The PDK used here is IHP SG13G2 with a modified .lib file: the timing, capacitance and power values were changed, while the .lef, .gds and wire RC files are unchanged. All results below are for the modified .lib, and differ from what the original PDK gives.

## src/rtl/ave_capture.sv

```systemverilog
// ave_capture: rebuilds the frame strobe of the 8-sample moving averager from
// a phase counter, captures each frame-aligned average into a small FIFO and
// presents it on a valid/ready stream. Reports sticky overflow and fill level.
//
// Optional feature macro: AVE_CAPTURE_MINMAX_EN
//   Adds min8/max8 running statistics over successfully pushed samples,
//   cleared by clr_stats. Without the macro those ports and logic are absent.

module ave_capture #(
  parameter int WIDTH  = 8,
  parameter int PERIOD = 10,
  parameter int OFFSET = 10,
  parameter int DEPTH  = 4,
  parameter int AW     = 2
) (
  input  logic             clk,
  input  logic             rs,
  input  logic [WIDTH-1:0] ave8,
  input  logic             en,
  output logic [WIDTH-1:0] out_data,
  output logic             out_valid,
  input  logic             out_ready,
  output logic [AW:0]      count,
  output logic             overflow,
  input  logic             clr_ovf
`ifdef AVE_CAPTURE_MINMAX_EN
  ,
  output logic [WIDTH-1:0] min8,
  output logic [WIDTH-1:0] max8,
  input  logic             clr_stats
`endif
);

  localparam int MAXV = (PERIOD > OFFSET) ? PERIOD : OFFSET;
  localparam int CW   = (MAXV > 1) ? $clog2(MAXV) : 1;

  localparam logic [CW-1:0] OFFSET_LAST = CW'(OFFSET - 1);
  localparam logic [CW-1:0] PERIOD_LAST = CW'(PERIOD - 1);
  localparam logic [AW:0]   FULL_CNT    = (AW + 1)'(DEPTH);
  localparam logic [AW:0]   PTR_ONE     = (AW + 1)'(1);

  typedef enum logic {
    WARM_UP = 1'b0,
    RUN     = 1'b1
  } phase_t;

  phase_t          state;
  logic [CW-1:0]   cnt;
  logic            strobe;

  logic [AW:0]     wptr;
  logic [AW:0]     rptr;
  logic [WIDTH-1:0] mem [DEPTH];

  logic            push;
  logic            pop;
  logic            full;
  logic            wr_ok;
  logic            ovf_set;

  // Strobe marks the cycle in which the averager's output has just refreshed;
  // the first frame waits OFFSET edges, every later one PERIOD edges.
  assign strobe = (state == WARM_UP) ? (cnt == OFFSET_LAST) : (cnt == PERIOD_LAST);

  // Phase counter: warm-up until the first strobe, then free-running frames.
  // NOTE: sequential state uses non-blocking assignments so every register
  // samples the pre-edge values, independent of block ordering.
  always_ff @(posedge clk or negedge rs) begin
    if (!rs) begin
      state <= WARM_UP;
      cnt   <= '0;
    end else if (strobe) begin
      state <= RUN;
      cnt   <= '0;
    end else begin
      cnt   <= cnt + CW'(1);
    end
  end

  // FIFO status: extra pointer bit distinguishes full from empty.
  assign count     = wptr - rptr;
  assign out_valid = (count != '0);
  assign full      = (count == FULL_CNT);
  assign push      = strobe & en;
  assign pop       = out_valid & out_ready;
  assign wr_ok     = push & (~full | pop);
  assign ovf_set   = push & full & ~pop;
  assign out_data  = out_valid ? mem[rptr[AW-1:0]] : '0;

  // Read/write pointers advance on accepted pushes and pops.
  always_ff @(posedge clk or negedge rs) begin
    if (!rs) begin
      wptr <= '0;
      rptr <= '0;
    end else begin
      if (wr_ok) wptr <= wptr + PTR_ONE;
      if (pop)   rptr <= rptr + PTR_ONE;
    end
  end

  // Sample storage.
  // NOTE: the storage array has no reset; stale entries are never visible
  // because out_data is forced to zero whenever the FIFO is empty.
  always_ff @(posedge clk) begin
    if (wr_ok) mem[wptr[AW-1:0]] <= ave8;
  end

  // Sticky overflow; a drop in the same cycle as clr_ovf keeps it set.
  always_ff @(posedge clk or negedge rs) begin
    if (!rs)          overflow <= 1'b0;
    else if (ovf_set) overflow <= 1'b1;
    else if (clr_ovf) overflow <= 1'b0;
  end

`ifdef AVE_CAPTURE_MINMAX_EN
  // Running min/max over pushed samples; a clear coinciding with a push
  // restarts the statistics from that sample.
  always_ff @(posedge clk or negedge rs) begin
    if (!rs) begin
      min8 <= '1;
      max8 <= '0;
    end else if (clr_stats) begin
      min8 <= wr_ok ? ave8 : '1;
      max8 <= wr_ok ? ave8 : '0;
    end else if (wr_ok) begin
      if (ave8 < min8) min8 <= ave8;
      if (ave8 > max8) max8 <= ave8;
    end
  end
`endif

endmodule

```

## config.mk

```make
export PLATFORM = ihp-sg13g2
export DESIGN_NAME = ave_capture
export DESIGN_NICKNAME = d
export VERILOG_FILES = /design/src/rtl/ave_capture.sv
export SDC_FILE = /design/constraint.sdc
export NUM_CORES = 1
export LEC_CHECK = 0
export BUFFER_PORTS_ARGS = -buffer_cell sg13g2_buf_1
export CORE_MARGIN = 20
export CORE_UTILIZATION = 57
export CTS_CLUSTER_SIZE = 8
export DETAILED_ROUTE_END_ITERATION = 16
export HOLD_SLACK_MARGIN = 0.12
export LIB_FILES = /design/modified/sg13g2_stdcell_typ_1p20V_25C.lib
export MAX_ROUTING_LAYER = Metal4
export PLACE_DENSITY = 0.77
export REMOVE_ABC_BUFFERS = 1
export SLEW_MARGIN = 40
export SYNTH_ARGS = -nofsm -noshare
export SYNTH_HDL_FRONTEND = slang
export SYNTH_SLANG_ARGS = --single-unit
```

## constraint.sdc

```tcl
create_clock -name clk -period 1.6 [get_ports clk]
set_input_delay 0.24 -clock clk [delete_from_list [all_inputs] [get_ports clk]]
set_output_delay 0.24 -clock clk [all_outputs]
set_load 0.05 [all_outputs]
```

## ihp-sg13g2_excerpts/config.mk

```make
# From ihp-sg13g2/config.mk (excerpt)
# The design's config.mk overrides what is set with ?=.
export DONT_USE_CELLS += \
sg13g2_lgcp_1 \
sg13g2_sighold \
sg13g2_slgcp_1 \
sg13g2_dfrbp_2
export CORE_MARGIN ?= 17.5
export PLACE_DENSITY ?= 0.65
export MIN_ROUTING_LAYER    ?= Metal2
export MAX_ROUTING_LAYER    ?= Metal5
```

## ihp-sg13g2_excerpts/tech.lef

```lef
# From ihp-sg13g2/lef/sg13g2_tech.lef (excerpt)
LAYER Metal1
  TYPE ROUTING ;
  DIRECTION HORIZONTAL ;
  PITCH 0.42 ;
  WIDTH 0.16 ;
END Metal1
LAYER Metal2
  TYPE ROUTING ;
  DIRECTION VERTICAL ;
  PITCH 0.48 ;
  WIDTH 0.20 ;
END Metal2
LAYER Metal3
  TYPE ROUTING ;
  DIRECTION HORIZONTAL ;
  PITCH 0.42 ;
  WIDTH 0.20 ;
END Metal3
LAYER Metal4
  TYPE ROUTING ;
  DIRECTION VERTICAL ;
  PITCH 0.48 ;
  WIDTH 0.20 ;
END Metal4
LAYER Metal5
  TYPE ROUTING ;
  DIRECTION HORIZONTAL ;
  PITCH 0.42 ;
  WIDTH 0.20 ;
END Metal5
# From ihp-sg13g2/lef/sg13g2_stdcell.lef (excerpt)
SITE CoreSite
  CLASS CORE ;
  SIZE 0.48 BY 3.78 ;
END CoreSite
```

## ihp-sg13g2_excerpts/setRC.tcl

```tcl
# From ihp-sg13g2/setRC.tcl (excerpt)
# kohm/um and pF/um, for estimates until the routed wires are extracted.
set_layer_rc -layer Metal2 -resistance 2.53519E-03 -capacitance 1.69121E-04
set_layer_rc -layer Metal3 -resistance 1.54329E-03 -capacitance 1.82832E-04
set_layer_rc -layer Metal4 -resistance 6.31424E-04 -capacitance 1.66454E-04
set_layer_rc -layer Metal5 -resistance 6.84051E-04 -capacitance 8.57431E-05
set_wire_rc -signal -resistance 2.07259E-03 -capacitance 1.73072E-04
set_wire_rc -clock -resistance 2.48603E-03 -capacitance 1.44812E-04
```

## ihp-sg13g2_excerpts/modified/cells.lib

```liberty
/* modified .lib: these are not the original PDK's values */
/* An excerpt, not the whole library; the values are the modified ones that the flow read. Cells:
   for some kinds of gate, the type with the most total area after synthesis of the first run. Some
   cells of the worst setup path after synthesis of the first run are included. Some of that path's
   arcs have their delay table, with only the index points near the path's slews and loads. Of an
   arc's conditions, only those that set its delay on the path are kept. The other tables are
   samples, cut to their first index points. Other cells, attributes and tables are omitted. */
/* /design/modified/sg13g2_stdcell_typ_1p20V_25C.lib (modified) */
library (sg13g2_stdcell_typ_1p20V_25C) {
  delay_model : table_lookup;
  capacitive_load_unit (1,pf);
  leakage_power_unit : "1pW";
  time_unit : "1ns";
  voltage_unit : "1V";
  nom_voltage : 1.2;
  power_lut_template (POWER_7x7ds1) {
    variable_1 : input_transition_time;
    variable_2 : total_output_net_capacitance;
  }
  lu_table_template (TIMING_DELAY_7x7ds1) {
    variable_1 : input_net_transition;
    variable_2 : total_output_net_capacitance;
  }
  power_lut_template (passive_POWER_7x1ds1) {
    variable_1 : input_transition_time;
  }
  cell (sg13g2_a21oi_1) {
    area : 9.072;
    cell_leakage_power : 85.8578;
    pin (Y) {
      direction : "output";
      function : "!((A1*A2)+B1)";
      timing () {
        related_pin : "A1";
        timing_sense : negative_unate;
        timing_type : combinational;
        cell_rise (TIMING_DELAY_7x7ds1) {
          index_1 ("0.0186, 0.0966");
          index_2 ("0.001, 0.0234");
          values ( \
            "0.068958, 0.262693", \
            "0.106792, 0.310408" \
          );
        }
      }
    }
    pin (A1) {
      direction : "input";
      capacitance : 0.0039181;
    }
    pin (A2) {
      direction : "input";
      capacitance : 0.00396434;
    }
    pin (B1) {
      direction : "input";
      capacitance : 0.00374178;
    }
  }
  cell (sg13g2_and2_1) {
    area : 9.072;
    cell_leakage_power : 155.499;
    pin (X) {
      direction : "output";
      function : "(A*B)";
      timing () {
        related_pin : "A";
        timing_sense : positive_unate;
        timing_type : combinational;
        cell_rise (TIMING_DELAY_7x7ds1) {
          index_1 ("0.0186, 0.0966, 0.174, 0.3294");
          index_2 ("0.039, 0.0648");
          values ( \
            "0.150179, 0.210348", \
            "0.177972, 0.238273", \
            "0.1966, 0.256907", \
            "0.223923, 0.283919" \
          );
        }
      }
    }
    pin (A) {
      direction : "input";
      capacitance : 0.00361044;
    }
    pin (B) {
      direction : "input";
      capacitance : 0.00360129;
    }
  }
  cell (sg13g2_buf_4) {
    area : 14.5152;
    pin (X) {
      direction : "output";
      function : "A";
      timing () {
        related_pin : "A";
        timing_sense : positive_unate;
        timing_type : combinational;
        cell_rise (TIMING_DELAY_7x7ds1) {
          index_1 ("0.0186, 0.0966, 0.174");
          index_2 ("0.001, 0.0936");
          values ( \
            "0.109837, 0.227032", \
            "0.174471, 0.293499", \
            "0.220207, 0.343068" \
          );
        }
      }
    }
    pin (A) {
      direction : "input";
      capacitance : 0.003443;
    }
  }
  cell (sg13g2_buf_8) {
    area : 23.5872;
    cell_leakage_power : 457.175;
    pin (X) {
      direction : "output";
      function : "A";
      timing () {
        related_pin : "A";
        timing_sense : positive_unate;
        timing_type : combinational;
        cell_rise (TIMING_DELAY_7x7ds1) {
          index_1 ("0.0186, 0.0966");
          index_2 ("0.001, 0.1872");
          values ( \
            "0.0865991, 0.199502", \
            "0.145202, 0.259927" \
          );
        }
      }
    }
    pin (A) {
      direction : "input";
      capacitance : 0.00796618;
    }
  }
  cell (sg13g2_dfrbpq_1) {
    area : 48.9888;
    cell_leakage_power : 311.415;
    pin (Q) {
      direction : "output";
      function : "IQ";
      timing () {
        related_pin : "CLK";
        timing_sense : non_unate;
        timing_type : rising_edge;
        cell_rise (TIMING_DELAY_7x7ds1) {
          index_1 ("0.0186, 0.0966");
          index_2 ("0.001, 0.0234");
          values ( \
            "0.143807, 0.203832", \
            "0.178372, 0.238926" \
          );
        }
      }
    }
    pin (CLK) {
      direction : "input";
      capacitance : 0.00337901;
      internal_power () {
        rise_power (passive_POWER_7x1ds1) {
          index_1 ("0.0186, 0.0966");
          values ( \
            "0.00983165, 0.00948784" \
          );
        }
      }
    }
    pin (D) {
      direction : "input";
      capacitance : 0.00173194;
    }
    pin (RESET_B) {
      direction : "input";
      capacitance : 0.00620573;
    }
    ff (IQ,IQN) {
      clear : "RESET_B'";
      clocked_on : "CLK";
      next_state : "D";
    }
  }
  cell (sg13g2_inv_1) {
    area : 5.4432;
    cell_leakage_power : 82.5342;
    pin (Y) {
      direction : "output";
      function : "!(A)";
      timing () {
        related_pin : "A";
        timing_sense : negative_unate;
        timing_type : combinational;
        cell_rise (TIMING_DELAY_7x7ds1) {
          index_1 ("0.0186, 0.0966, 0.174");
          index_2 ("0.001, 0.0234, 0.039");
          values ( \
            "0.0170687, 0.0704644, 0.106354", \
            "0.0330617, 0.105725, 0.143044", \
            "0.0410512, 0.133655, 0.175327" \
          );
        }
      }
    }
    pin (A) {
      direction : "input";
      capacitance : 0.00309685;
    }
  }
  cell (sg13g2_mux2_1) {
    area : 18.144;
    cell_leakage_power : 155.194;
    pin (X) {
      direction : "output";
      function : "(!S*A0)+(S*A1)";
      timing () {
        related_pin : "A0";
        timing_sense : positive_unate;
        timing_type : combinational;
        cell_rise (TIMING_DELAY_7x7ds1) {
          index_1 ("0.0186, 0.0966, 0.174");
          index_2 ("0.001, 0.0234, 0.039");
          values ( \
            "0.0660981, 0.125182, 0.16232", \
            "0.0958103, 0.155173, 0.192392", \
            "0.116029, 0.176139, 0.213477" \
          );
        }
      }
      internal_power () {
        related_pin : "S";
        rise_power (POWER_7x7ds1) {
          index_1 ("0.0186, 0.0966, 0.174");
          index_2 ("0.001, 0.0234");
          values ( \
            "0.00798756, 0.00832249", \
            "0.00790718, 0.00822512", \
            "0.00787972, 0.00813536" \
          );
        }
      }
    }
    pin (A0) {
      direction : "input";
      capacitance : 0.0035313;
    }
    pin (A1) {
      direction : "input";
      capacitance : 0.00366345;
    }
    pin (S) {
      direction : "input";
      capacitance : 0.00641389;
    }
  }
  cell (sg13g2_nand3_1) {
    area : 9.072;
    cell_leakage_power : 61.0294;
    pin (Y) {
      direction : "output";
      function : "!(A*B*C)";
    }
    pin (A) {
      direction : "input";
      capacitance : 0.00305256;
    }
    pin (B) {
      direction : "input";
      capacitance : 0.00319006;
    }
    pin (C) {
      direction : "input";
      capacitance : 0.00315792;
    }
  }
  cell (sg13g2_nand3b_1) {
    area : 12.7008;
    pin (Y) {
      direction : "output";
      function : "!(!A_N*B*C)";
      timing () {
        related_pin : "A_N";
        timing_sense : positive_unate;
        timing_type : combinational;
        cell_rise (TIMING_DELAY_7x7ds1) {
          index_1 ("0.3294, 0.6408, 1.263, 2.5074");
          index_2 ("0.001, 0.0234");
          values ( \
            "0.22369, 0.331269", \
            "0.289178, 0.404707", \
            "0.378669, 0.513384", \
            "0.493821, 0.659179" \
          );
        }
      }
    }
    pin (A_N) {
      direction : "input";
      capacitance : 0.00235591;
    }
    pin (B) {
      direction : "input";
      capacitance : 0.00315148;
    }
    pin (C) {
      direction : "input";
      capacitance : 0.00316923;
    }
  }
  cell (sg13g2_nor4_1) {
    area : 10.8864;
    cell_leakage_power : 118.717;
    pin (Y) {
      direction : "output";
      function : "!(A+B+C+D)";
      timing () {
        related_pin : "A";
        timing_sense : negative_unate;
        timing_type : combinational;
        cell_rise (TIMING_DELAY_7x7ds1) {
          index_1 ("0.0186, 0.0966");
          index_2 ("0.001, 0.0234, 0.039");
          values ( \
            "0.113553, 0.37495, 0.554651", \
            "0.138338, 0.4005, 0.580655" \
          );
        }
      }
    }
    pin (A) {
      direction : "input";
      capacitance : 0.00298675;
    }
    pin (B) {
      direction : "input";
      capacitance : 0.003003;
    }
    pin (C) {
      direction : "input";
      capacitance : 0.00297233;
    }
    pin (D) {
      direction : "input";
      capacitance : 0.00283259;
    }
  }
  cell (sg13g2_o21ai_1) {
    area : 9.072;
    cell_leakage_power : 83.5824;
    pin (Y) {
      direction : "output";
      function : "!((A1+A2)*B1)";
      timing () {
        related_pin : "A1";
        timing_sense : negative_unate;
        timing_type : combinational;
        cell_rise (TIMING_DELAY_7x7ds1) {
          index_1 ("0.0186, 0.0966, 0.174");
          index_2 ("0.001, 0.0234, 0.039");
          values ( \
            "0.0775361, 0.259407, 0.383941", \
            "0.110604, 0.296997, 0.42186", \
            "0.132105, 0.329167, 0.454487" \
          );
        }
      }
    }
    pin (A1) {
      direction : "input";
      capacitance : 0.00354013;
    }
    pin (A2) {
      direction : "input";
      capacitance : 0.00350763;
    }
    pin (B1) {
      direction : "input";
      capacitance : 0.00337011;
    }
  }
  cell (sg13g2_or4_1) {
    area : 14.5152;
    cell_leakage_power : 157.618;
    pin (X) {
      direction : "output";
      function : "(A+B+C+D)";
      timing () {
        related_pin : "A";
        timing_sense : positive_unate;
        timing_type : combinational;
        cell_rise (TIMING_DELAY_7x7ds1) {
          index_1 ("0.0186, 0.0966, 0.174");
          index_2 ("0.001, 0.0234, 0.039");
          values ( \
            "0.0574175, 0.116612, 0.15417", \
            "0.0940355, 0.1531, 0.19067", \
            "0.119339, 0.179454, 0.216887" \
          );
        }
      }
    }
    pin (A) {
      direction : "input";
      capacitance : 0.00258785;
    }
    pin (B) {
      direction : "input";
      capacitance : 0.00249715;
    }
    pin (C) {
      direction : "input";
      capacitance : 0.00246439;
    }
    pin (D) {
      direction : "input";
      capacitance : 0.00238229;
    }
  }
  cell (sg13g2_tiehi) {
    area : 7.2576;
    cell_leakage_power : 58.6468;
    pin (L_HI) {
      direction : "output";
      function : "1";
    }
  }
  cell (sg13g2_xnor2_1) {
    area : 14.5152;
    cell_leakage_power : 255.145;
    pin (Y) {
      direction : "output";
      function : "!(A^B)";
      internal_power () {
        related_pin : "B";
        rise_power (POWER_7x7ds1) {
          index_1 ("0.0186, 0.0966, 0.174");
          index_2 ("0.001, 0.0234");
          values ( \
            "0.00890922, 0.00887219", \
            "0.00853157, 0.00870813", \
            "0.00853782, 0.00872375" \
          );
        }
      }
    }
    pin (A) {
      direction : "input";
      capacitance : 0.00550935;
    }
    pin (B) {
      direction : "input";
      capacitance : 0.00498654;
    }
  }
  cell (sg13g2_xor2_1) {
    area : 14.5152;
    pin (X) {
      direction : "output";
      function : "(A^B)";
      timing () {
        related_pin : "A";
        timing_sense : positive_unate;
        timing_type : combinational;
        when : "!B";
        cell_rise (TIMING_DELAY_7x7ds1) {
          index_1 ("0.0186, 0.0966");
          index_2 ("0.039, 0.0648, 0.108");
          values ( \
            "0.444136, 0.667568, 1.04118", \
            "0.498756, 0.722412, 1.0965" \
          );
        }
      }
    }
    pin (A) {
      direction : "input";
      capacitance : 0.00563036;
    }
    pin (B) {
      direction : "input";
      capacitance : 0.0050329;
    }
  }
}
```

The following results are with the modified .lib, not the original.
The excerpt's cells in the synthesized netlist of the first run.
Instances and area: dfrbpq_1 (count 43, area 2106.5 um^2); mux2_1 (count 34, area 616.9 um^2); xnor2_1 (count 9, area 130.6 um^2); and2_1 (count 8, area 72.6 um^2); buf_8 (count 2, area 47.2 um^2); inv_1 (count 8, area 43.5 um^2); nor4_1 (count 4, area 43.5 um^2); buf_4 (count 2, area 29.0 um^2); or4_1 (count 2, area 29.0 um^2); xor2_1 (count 2, area 29.0 um^2); a21oi_1 (count 3, area 27.2 um^2); nand3_1 (count 3, area 27.2 um^2); o21ai_1 (count 3, area 27.2 um^2); nand3b_1 (count 1, area 12.7 um^2); tiehi (count 1, area 7.3 um^2); other types (13) (count 29, area 502.5 um^2); total (count 154, area 3752.1 um^2).

Cell delays on the worst setup path before layout of the first run. No wires, ideal clock.

Path kind: register -> output. Launch clock arrival: 0.0000 ns.

Arcs: dfrbpq_1 (timing arc CLK to Q, edge in and out rise to rise, input transition 0.0000 ns, fanout 1, load capacitance 0.0081 pF, arc delay 0.1546 ns, arrival at the output 0.1546 ns); buf_8 (timing arc A to X, edge in and out rise to rise, input transition 0.0408 ns, fanout 6, load capacitance 0.0215 pF, arc delay 0.1158 ns, arrival at the output 0.2704 ns); xor2_1 (timing arc A to X, edge in and out rise to rise, input transition 0.0392 ns, fanout 5, load capacitance 0.0614 pF, arc delay 0.6523 ns, arrival at the output 0.9227 ns); nand3b_1 (timing arc A_N to Y, edge in and out rise to rise, input transition 0.7892 ns, fanout 3, load capacitance 0.0102 pF, arc delay 0.3598 ns, arrival at the output 1.2824 ns); buf_4 (timing arc A to X, edge in and out rise to rise, input transition 0.1532 ns, fanout 10, load capacitance 0.0852 pF, arc delay 0.3187 ns, arrival at the output 1.6012 ns); and2_1 (timing arc A to X, edge in and out rise to rise, input transition 0.1567 ns, fanout 1, load capacitance 0.0500 pF, arc delay 0.2181 ns, arrival at the output 1.8193 ns).

Data arrival time: 1.8193 ns. Required time: 1.3600 ns. Slack: -0.4593 ns.

The following results are with the modified .lib, not the original.
==> results of run 1 <==
-- area by class of cell --
class	count	area, sq um
sequential	43	2110
inverter	8	43.5
tie	32	232
timing repair buffer	61	840
clock buffer	14	203
fill	200	1180
multi-input combinational	92	1480
-- per-layer routing --
metal	part of all wire	vias to the layer above	track usage
Metal5	0	-	-
Metal4	0.041	0	0.00329
Metal3	0.40	48	0.0957
Metal2	0.56	691	0.172
Metal1	-	745	-
-- cell usage after synthesis, types with 2 or more instances --
cell,number
a21oi_1,3
a22oi_1,2
and2_1,8
buf_1,2
buf_2,4
buf_4,2
buf_8,2
dfrbpq_1,43
inv_1,8
mux2_1,34
mux4_1,8
nand2_1,2
nand3_1,3
nand4_1,2
nor2b_1,2
nor3_1,2
nor4_1,4
o21ai_1,3
or4_1,2
xnor2_1,9
xor2_1,2
-- logic make-up after synthesis --
logic type                after synthesis
DFF                                    43
AOI/OAI and AO/OA                       9
other                                   1
xor gates and xnor gates               11
and+or+nand+nor                        30
buffers and inverters                  18
muxes                                  42
-- what timing repair did --
item | 4_1_cts | 5_1_grt
resized for setup | 13 | 9
setup buffers | 4 | 9
setup endpoints to repair | 11 | 43
pin swaps | 1 | 3
hold buffers | 1 | 5
hold endpoints to repair | 1 | 13
-- worst paths after layout --
path                                         to  slack [ns]  cells past startpoint
hold / removal              mem[2][0]$_DFFE_PP_        0.14                      2
hold reg to reg            overflow$_DFFE_PN0P_        0.29                      2
max in group asynchronous  overflow$_DFFE_PN0P_        1.03                      2
min in group asynchronous   rptr[0]$_DFFE_PN0P_        0.22                      1
setup reg to reg            rptr[2]$_DFFE_PN0P_       -0.16                      6
setup / recovery                    out_data[2]       -0.23                      5
-- where the power goes --
group          internal [mW]  switching [mW]  total (mW)
sequential              1.65           0.138        1.79
clock                  0.289           0.277       0.565
combinational           1.27            1.16        2.43
-- metrics by stage --
| stage | setup TNS, ns | hold WS [ns] | power (mW) | instance area [sq um] | std cells |
|---|---|---|---|---|---|
| after floorplan | -37.24 | 0.263 | 3.13 | 3850 | 175 |
| after global placement | -0.224 | 0.267 | 3.94 | 4410 | 219 |
| after detailed placement | -0.00304 | 0.269 | 4.00 | 4410 | 219 |
| after CTS | -1.45 | 0.127 | 4.64 | 4700 | 238 |
| after global routing | -4.60 | 0.126 | 4.98 | 4910 | 250 |
| final | -2.22 | 0.144 | 4.79 | 4910 | 250 |
-- sequential cells by signal, indices dropped and copies added (netlist names) --
| register | cells |
|---|---|
| rptr | 3 |
| overflow | 1 |
| wptr | 3 |
| cnt | 4 |
| mem | 32 |
==> run_results.csv, run 1 <==
group,metric,value,unit
status,status,"finished with violations",
status,violations,"setup timing",
global_routing,grt_max_degree,9,
layout,final_cell_mix,"dfrbpq_1, mux2_1, tiehi, buf_1",
layout,layout.nets,260,
setup_path,crit_family,"simple AND/OR/NAND/NOR gates",
setup_path,setup.worst_path.start_class,"flip-flop",
floorplanning,die_area,14700,sq um
job,max_cap_violations,0,
yosys,yosysTopAreaCellShare,0.561,
setup_path,crit_buf_inv,2,
routing,wirelength,6780,um
sta,final_hold_viol_count,0,
sta,finalCritPeriodShare,1.14,
sta,rsz0062_at_grt,"true",
sta,maxSlewHeadroom,0.862,
yosys,syn_inst,154,
cts,cts_tree,"done",
setup_path,cp_cell_sequence,"xnor2_1 -> nand3b_1 -> buf_2 -> and2_1 -> buf_8",
layout,final_common_cell,"dfrbpq_1",
setup_path,required,1.36,ns
sta,clock_skew,0.00788,ns
routing,drtIter0Drc,100,
layout,drive_above_1_share,0.188,
routing,wl_metal4,280,um
setup_path,cp-startpoint,"rptr[1]$_DFFE_PN0P_",
yosys,netlist_top_cells_area,"dfrbpq_1, mux2_1, mux4_1, xnor2_1, and2_1",
yosys,yosys-mux-area-fraction,0.246,
layout,syn_to_final_growth,30.9,%
routing,metal2_length,3780,um
global_routing,grt_use_total,0.0908,
layout,utilization,0.806,
sta,setup_violations,12,
yosys,synth.distinct_cells,28,
global_routing,grt_pass1_vias,1558,
sta,slew_viol_final,0,
hold_path,hold_start,"ave8[0]",
setup_path,max_stage_delay,0.30,ns
sta,fin_ws,-0.230,ns
placement,place.gp.congestion,0.623,
yosys,ys_seq_elements,43,
floorplanning,start_util,0.615,
floorplanning,n_tap_cell,0,
sta,max_freq,0.547,GHz
cts,h-tree-depth,3,
floorplanning,ios,26,
setup_path,r2r-start,"rptr[0]$_DFFE_PN0P_",
floorplanning,die_h,121,um
setup_path,cp-end-kind,"primary output",
hold_path,hold_path_class,"in -> reg",
setup_path,worstPathArrival,1.59,ns
global_routing,grt-ovfl-total,0,
global_routing,antenna_found_initial,0,
setup_path,slowest_stage,"nand3b_1",
layout,antenna_cells,0,
routing,wl_metal3,2720,um
yosys,syn_area,3750,sq um
floorplanning,num_rows,20,
sta,period_needed,1.83,ns
floorplanning,die_x,121,um
global_routing,grt_pass1_wl,10200,um
yosys,synth.avg_cell_area,24.4,sq um
cts,insertion_delay,0.38,ns
yosys,synth-compound-area-share,0.0237,
yosys,synth_flop_cell,"dfrbpq_1",
cts,path_clk_slew,0.08,ns
yosys,synth_top_area_cell,"dfrbpq_1",
floorplanning,core_area,6100,sq um
yosys,synth_comb_area_leader,"multiplexers",
setup_path,crit_fanout,5,
routing,post_drt_via_cell_ratio,5.94,
setup_path,path_class,"reg -> out",
placement,port-buffer-count,25,
pwr,powerDensity,975,nW/um^2
sta,drv_fanout,0,
yosys,synth-simple-area-share,0.0793,
cts,clockRootBuffer,"buf_4",
yosys,yosysSeqAreaShare,0.561,
cts,clock_sinks,43,
sta,worstMarginPinSlew,0.346,ns
placement,dp_hpwl,4940,um
pwr,vdd_drop_max,0.0206,V
cts,cts_buffer_depth,2,
routing,wl_per_cell,27.1,um
cts,cts_buffers,9,
yosys,synth_xor_area_frac,0.0426,
routing,first_pass_iters,4,
routing,num_vias,1484,
yosys,ys_warn_count,1,
placement,pre_cts_ws,-0.00304,ns
pwr,p_leak,101,nW
routing,drc,0,
routing,ant_nets,0,
Note: power is estimated with default switching activity, not from simulation.
==> run 2: changes to the inputs <==
--- a/config.mk
+++ b/config.mk
@@ -5,15 +5,16 @@
 export SDC_FILE = /design/constraint.sdc
 export NUM_CORES = 1
 export LEC_CHECK = 0
+export ABC_AREA = 1
 export BUFFER_PORTS_ARGS = -buffer_cell sg13g2_buf_1
 export CORE_MARGIN = 20
-export CORE_UTILIZATION = 57
+export CORE_UTILIZATION = 59
 export CTS_CLUSTER_SIZE = 8
 export DETAILED_ROUTE_END_ITERATION = 16
 export HOLD_SLACK_MARGIN = 0.12
 export LIB_FILES = /design/modified/sg13g2_stdcell_typ_1p20V_25C.lib
 export MAX_ROUTING_LAYER = Metal4
-export PLACE_DENSITY = 0.77
+export PLACE_DENSITY = 0.78
 export REMOVE_ABC_BUFFERS = 1
 export SLEW_MARGIN = 40
 export SYNTH_ARGS = -nofsm -noshare
The following results are with the modified .lib, not the original.
==> run 2 against run 1 <==
The run still ends with setup timing unresolved. Clock power is essentially flat. Synthesized area grew 19%. Fmax grew 2.6%. Wire length grew 27%. First-iteration DRC count grew 51%. Register-to-register slack gained 0.27 ns. Critical path type unchanged.
==> run_results.csv, run 2 <==
group,metric,value,unit
setup_path,r2r_cells,9,
sta,final_hold_viol_count,0,
yosys,netlist_top_cells_area,"dfrbpq_1, nor2_1, nor4_1, inv_1, nor2b_1",
routing,wl_per_cell,20.5,um
sta,maxSlewHeadroom,0.860,
global_routing,grt_use_total,0.108,
setup_path,crit_family,"buffers and inverters",
layout,syn_to_final_growth,26.8,%
yosys,synth_xor_area_frac,0.0162,
layout,finalNonFillerCells,422,
placement,pre_cts_ws,0.0712,ns
yosys,synth-simple-area-share,0.358,
yosys,syn_area,4480,sq um
yosys,ys_warn_count,1,
yosys,synth-compound-area-share,0.0396,
yosys,ys_seq_elements,43,
layout,nFillCells,324,
yosys,yosysTopAreaCellShare,0.470,
layout,utilization,0.787,
sta,rsz0062_at_grt,"true",
layout,layout.nets,432,
placement,port-buffer-count,25,
placement,placed_area,5220,sq um
yosys,synth_top_area_cell,"dfrbpq_1",
sta,setup_tns,-1.52,ns
pwr,p_total,5.39,mW
job,max_cap_violations,0,
floorplanning,die_area,16200,sq um
floorplanning,core_area,7220,sq um
sta,period_needed,1.78,ns
yosys,synth_common_cells,"nor2_1, inv_1, dfrbpq_1",
yosys,synth_comb_area_leader,"simple AND/OR/NAND/NOR gates",
layout,drive_above_1_share,0.192,
global_routing,antenna_found_initial,0,
floorplanning,ios,26,
global_routing,grt_pass1_wl,14000,um
setup_path,worstPathArrival,1.54,ns
routing,ant_nets,0,
floorplanning,die_x,127,um
placement,placed_cells,395,
layout,antenna_cells,0,
pwr,powerDensity,948,nW/um^2
routing,wirelength,8640,um
yosys,synth.avg_cell_area,13.8,sq um
sta,clock_skew,0.00949,ns
floorplanning,start_util,0.620,
setup_path,cp-end-kind,"primary output",
routing,drtIter0Drc,151,
cts,insertion_delay,0.38,ns
global_routing,grt-ovfl-total,0,
floorplanning,die_h,127,um
hold_path,hold-path-cell-count,3,
setup_path,slowest_stage,"dfrbpq_2",
yosys,yosysMostFrequentCell,"nor2_1",
cts,h-tree-depth,3,
global_routing,grt_max_degree,9,
sta,fin_ws,-0.183,ns
global_routing,grt_pass1_vias,2308,
layout,largest_reg_flops,32,
sta,hold-worst-slack,0.201,ns
setup_path,reg2reg_slack,0.11,ns
cts,cts_buffers,9,
yosys,yosys-mux-area-fraction,0,
cts,cts_tree,"done",
sta,drv_fanout,0,
setup_path,required,1.36,ns
layout,final_common_cell,"nor2_1",
setup_path,setup.worst_path.start_class,"flip-flop",
floorplanning,n_tap_cell,0,
yosys,yosysSeqAreaShare,0.470,
routing,drc,0,
sta,finalCritPeriodShare,1.11,
layout,final_cell_mix,"nor2_1, inv_1, dfrbpq_1, buf_1, nor2b_1",
sta,worstMarginPinSlew,0.352,ns
routing,post_drt_via_cell_ratio,5.47,
cts,clockRootBuffer,"buf_4",
yosys,synth_flop_cell,"dfrbpq_1",
routing,num_vias,2310,
setup_path,path_class,"reg -> out",
sta,slew_viol_final,0,
layout,stdcell_area,5680,sq um
pwr,vdd_drop_max,0.00922,V
routing,first_pass_iters,4,
sta,max_freq,0.561,GHz
yosys,synth.distinct_cells,22,
setup_path,cp_cell_sequence,"inv_4 -> xnor2_1 -> nor2b_2 -> nor2_2 -> nor2_2 -> buf_8 -> a21oi_2 -> buf_8",
setup_path,crit_buf_inv,3,
sta,setup_violations,9,
cts,path_clk_slew,0.08,ns
setup_path,crit_cells,8,
cts,clock_sinks,43,
status,status,"finished with violations",
cts,cts_buffer_depth,2,
hold_path,hold_path_class,"in -> reg",
pwr,p_leak,121,nW
placement,dp_hpwl,6250,um
status,violations,"setup timing",
setup_path,max_stage_delay,0.21,ns
placement,place.gp.congestion,0.616,
floorplanning,num_rows,22,
setup_path,crit_fanout,8,
yosys,syn_inst,324,
[run 2: changes by cell type in the layout (fill, tap and decap cells not counted), moves of 6 or more]
cell	before	now
buf_1	29	37
a22oi_1	2	8
nor2_2	0	12
mux4_1	8	0
a21oi_2	0	8
nor3_2	0	6
nor2_1	1	85
and2_1	6	0
mux2_1	34	0
inv_1	8	57
nor2b_1	2	33
nor4_1	3	32
nor3_1	2	10
[run 2: kinds of logic (layout without fill, tap and decap cells)]
logic type      Yosys count  count (layout)
simple gates            182             182
xor+xnor                  5               5
flops                    43              43
other cells               1              32
buf+inv                  75             142
compound gates           18              18
[run 2: report_power, final]
part	internal (mW)	switching, mW
Sequential	1.66	0.153
Clock	0.288	0.274
Combinational	1.36	1.65
Total	3.31	2.08
[run 2: worst paths after layout]
check	startpoint	to
worst max-delay path	rptr[2]$_DFFE_PN0P_	out_data[5]
worst min-delay path	ave8[7]	mem[3][7]$_DFFE_PP_
worst max register to register	rptr[2]$_DFFE_PN0P_	mem[0][2]$_DFFE_PP_
worst min register to register	cnt[0]$_DFF_PN0_	cnt[0]$_DFF_PN0_
max in group asynchronous	rs	cnt[2]$_DFF_PN0_
min in group asynchronous	rs	wptr[2]$_DFFE_PN0P_
[run 2: final cells by class]
| cell class | count | area [sq um] | area share |
|---|---|---|---|
| Sequential cell | 43 | 2120 | 0.373 |
| Tie cell | 32 | 232 | 0.0409 |
| Inverter | 65 | 386 | 0.0680 |
| Multi-Input combinational cell | 205 | 1920 | 0.338 |
| Timing Repair Buffer | 63 | 824 | 0.145 |
| Clock buffer | 14 | 203 | 0.0358 |
[run 2: layer usage]
layer   global-route usage  wire, um
Metal5                   -         0
Metal4             0.00296       576
Metal3               0.109      3440
Metal2               0.210      4620
[run 2: tightest hold or removal path, cell delays in order]
cell and delay, ns:
buf_1 0.15, nor4_1 0.09, nor2_1 0.05
[run 2: repair_timing]
| action | 4_1_cts | 5_1_grt |
|---|---|---|
| hold buffers | 1 | 0 |
| setup buffers | 13 | 4 |
| setup endpoints to repair | 10 | 19 |
| pin swaps | 5 | 8 |
| gates resized for setup | 23 | 10 |
| hold endpoints to repair | 1 | 0 |
==> run 3: changes to the inputs <==
--- a/config.mk
+++ b/config.mk
@@ -6,15 +6,15 @@
 export NUM_CORES = 1
 export LEC_CHECK = 0
 export ABC_AREA = 1
-export BUFFER_PORTS_ARGS = -buffer_cell sg13g2_buf_1
+export BUFFER_PORTS_ARGS = -buffer_cell sg13g2_buf_2
 export CORE_MARGIN = 20
-export CORE_UTILIZATION = 59
+export CORE_UTILIZATION = 45
 export CTS_CLUSTER_SIZE = 8
 export DETAILED_ROUTE_END_ITERATION = 16
 export HOLD_SLACK_MARGIN = 0.12
 export LIB_FILES = /design/modified/sg13g2_stdcell_typ_1p20V_25C.lib
 export MAX_ROUTING_LAYER = Metal4
-export PLACE_DENSITY = 0.78
+export PLACE_DENSITY = 0.61
 export REMOVE_ABC_BUFFERS = 1
 export SLEW_MARGIN = 40
 export SYNTH_ARGS = -nofsm -noshare
The following results are with the modified .lib, not the original.
==> run 3 against run 2 <==
Sequential share of layout area fell by 1.3 points. Clock-buffer cell count is the same. Critical path type unchanged. Power rose by 1.2%. Largest power group unchanged. The run still ends with setup timing unresolved. Die area rose by 21%. Clock power rose by 4.8%. Highest routed layer unchanged. Combinational power increased by 2%. First-iteration DRC count decreased by 18%. Final cell count is 4.5% higher. Clock skew up 0.0032 ns. Register-to-register slack got worse by 0.03 ns.
==> run_results.csv, run 3 (synthesized netlist as in run 2, its figures left out) <==
group,metric,value,unit
layout,seqCellArea,2120,sq um
global_routing,grt_use_metal2,0.160,
cts,insertion_delay,0.40,ns
global_routing,busiest_layer,"Metal2",
global_routing,grt_pass1_wl,13800,um
sta,finalCritPeriodShare,1.17,
floorplanning,start_util,0.477,
floorplanning,die_area,19500,sq um
routing,drc,0,
sta,hold-worst-slack,0.150,ns
sta,final_hold_viol_count,0,
layout,multiInputGateArea,1920,sq um
setup_path,slowest_stage,"xnor2_1",
global_routing,metal3_usage,0.103,
pwr,vdd_drop_max,0.0118,V
setup_path,worstPathArrival,1.63,ns
sta,clock_skew,0.0126,ns
layout,antenna_cells,0,
global_routing,grt_use_metal4,0,
pwr,p_total,5.45,mW
routing,wl_metal4,237,um
setup_path,path_class,"reg -> out",
routing,wl_per_cell,20.4,um
routing,post_drt_via_cell_ratio,5.05,
cts,cts_buffer_depth,2,
floorplanning,num_rows,25,
floorplanning,ios,26,
sta,fin_ws,-0.274,ns
layout,final_common_cell,"nor2_1",
routing,metal2_length,4840,um
layout,nFillCells,512,
global_routing,grt_pass1_vias,2250,
sta,maxSlewHeadroom,0.887,
floorplanning,n_tap_cell,0,
setup_path,max_stage_delay,0.20,ns
status,violations,"setup timing",
sta,slew_viol_final,0,
setup_path,cp_common_cell,"nor2_2",
sta,period_needed,1.87,ns
setup_path,setup.worst_path.start_class,"flip-flop",
routing,wirelength,9010,um
setup_path,required,1.36,ns
routing,wl_metal3,3930,um
floorplanning,die_h,140,um
sta,setup_violations,10,
placement,pre_cts_ws,0.00534,ns
sta,max_freq,0.534,GHz
cts,cts_buffers,9,
placement,port-buffer-count,25,
routing,drtIter0Drc,124,
global_routing,antenna_found_initial,0,
placement,dp_hpwl,6690,um
routing,ant_nets,0,
routing,num_vias,2226,
sta,rsz0062_at_grt,"true",
sta,worstMarginPinSlew,0.283,ns
cts,clockRootBuffer,"buf_4",
cts,path_clk_slew,0.09,ns
job,max_cap_violations,0,
cts,cts_tree,"done",
cts,h-tree-depth,3,
global_routing,grt-ovfl-total,0,
global_routing,grt_max_degree,9,
status,status,"finished with violations",
routing,first_pass_iters,4,
setup_path,crit_buf_inv,3,
hold_path,hold_path_class,"in -> reg",
layout,drive_above_1_share,0.224,
setup_path,cp-end-kind,"primary output",
setup_path,crit_fanout,6,
floorplanning,die_x,140,um
cts,clock_sinks,43,
pwr,p_leak,241,nW
setup_path,crit_family,"buffers and inverters",
layout,syn_to_final_growth,31.4,%
global_routing,grt_use_total,0.0891,
sta,drv_fanout,0,
pwr,powerDensity,925,nW/um^2
setup_path,cp_cell_sequence,"inv_2 -> xnor2_1 -> nor2b_2 -> nor2_2 -> nor2_2 -> buf_1 -> a21oi_2 -> buf_8",
placement,place.gp.congestion,0.612,
layout,final_cell_mix,"nor2_1, inv_1, dfrbpq_1, nor4_1, tiehi",
layout,layout.nets,451,
layout,largest_reg_flops,32,
floorplanning,core_area,9390,sq um
## run 3: changes by cell type in the layout (fill, tap and decap cells not counted), sizes merged
cell	previous run	this run
buf	76	89
dlygate4sd3	1	7
## run 3: where the power goes
part           switching (mW)  total [mW]  internal (mW)
clock                   0.300       0.589          0.289
sequential              0.138        1.80           1.66
combinational            1.65        3.06           1.41
## run 3: final timing paths
check                                     from                  end  slack [ns]  cells after the start
setup / recovery           rptr[2]$_DFFE_PN0P_          out_data[4]       -0.27                      8
hold / removal                         ave8[0]  mem[1][0]$_DFFE_PP_        0.15                      3
setup reg to reg           rptr[2]$_DFFE_PN0P_  mem[3][0]$_DFFE_PP_        0.08                     10
hold reg to reg               cnt[0]$_DFF_PN0_     cnt[0]$_DFF_PN0_        0.26                      1
max in group asynchronous                   rs     cnt[0]$_DFF_PN0_        0.57                      3
min in group asynchronous                   rs  wptr[1]$_DFFE_PN0P_        0.67                      2
## run 3: worst min-delay path, stage by stage
cell    delay (ns)
buf_2         0.13
nor4_1        0.07
nor2_1        0.06
## run 3: what timing repair did
action	CTS	global route
hold buffers	2	5
resized for setup	35	26
hold endpoints to repair	4	5
setup buffers	7	10
gates cloned	0	0
pin swaps	2	14
endpoints found under the setup margin	10	36
## run 3: through the flow
stage                     TNS (ns)  cells  cell area [sq um]  utilization
after floorplan             -11.80    345               4560            -
after global placement     -0.0145    403               5070        0.540
after detailed placement         0    403               5070        0.540
after CTS                    -2.53    426               5570        0.593
after global routing         -3.90    441               5890        0.627
final                        -2.37    441               5890        0.627
## run 3: metal layers
layer	up-vias	share of wire
Metal3	35	0.44
Metal2	942	0.54
Metal1	1249	-
Metal4	0	0.026
Metal5	-	0
## run 3: area by class of cell
class                   count  area share
clock buffers              14      0.0345
inverters                  65      0.0635
multi-input cells         205       0.326
flip-flops and latches     43       0.359
tie cells                  32      0.0394
repair buffers             82       0.178
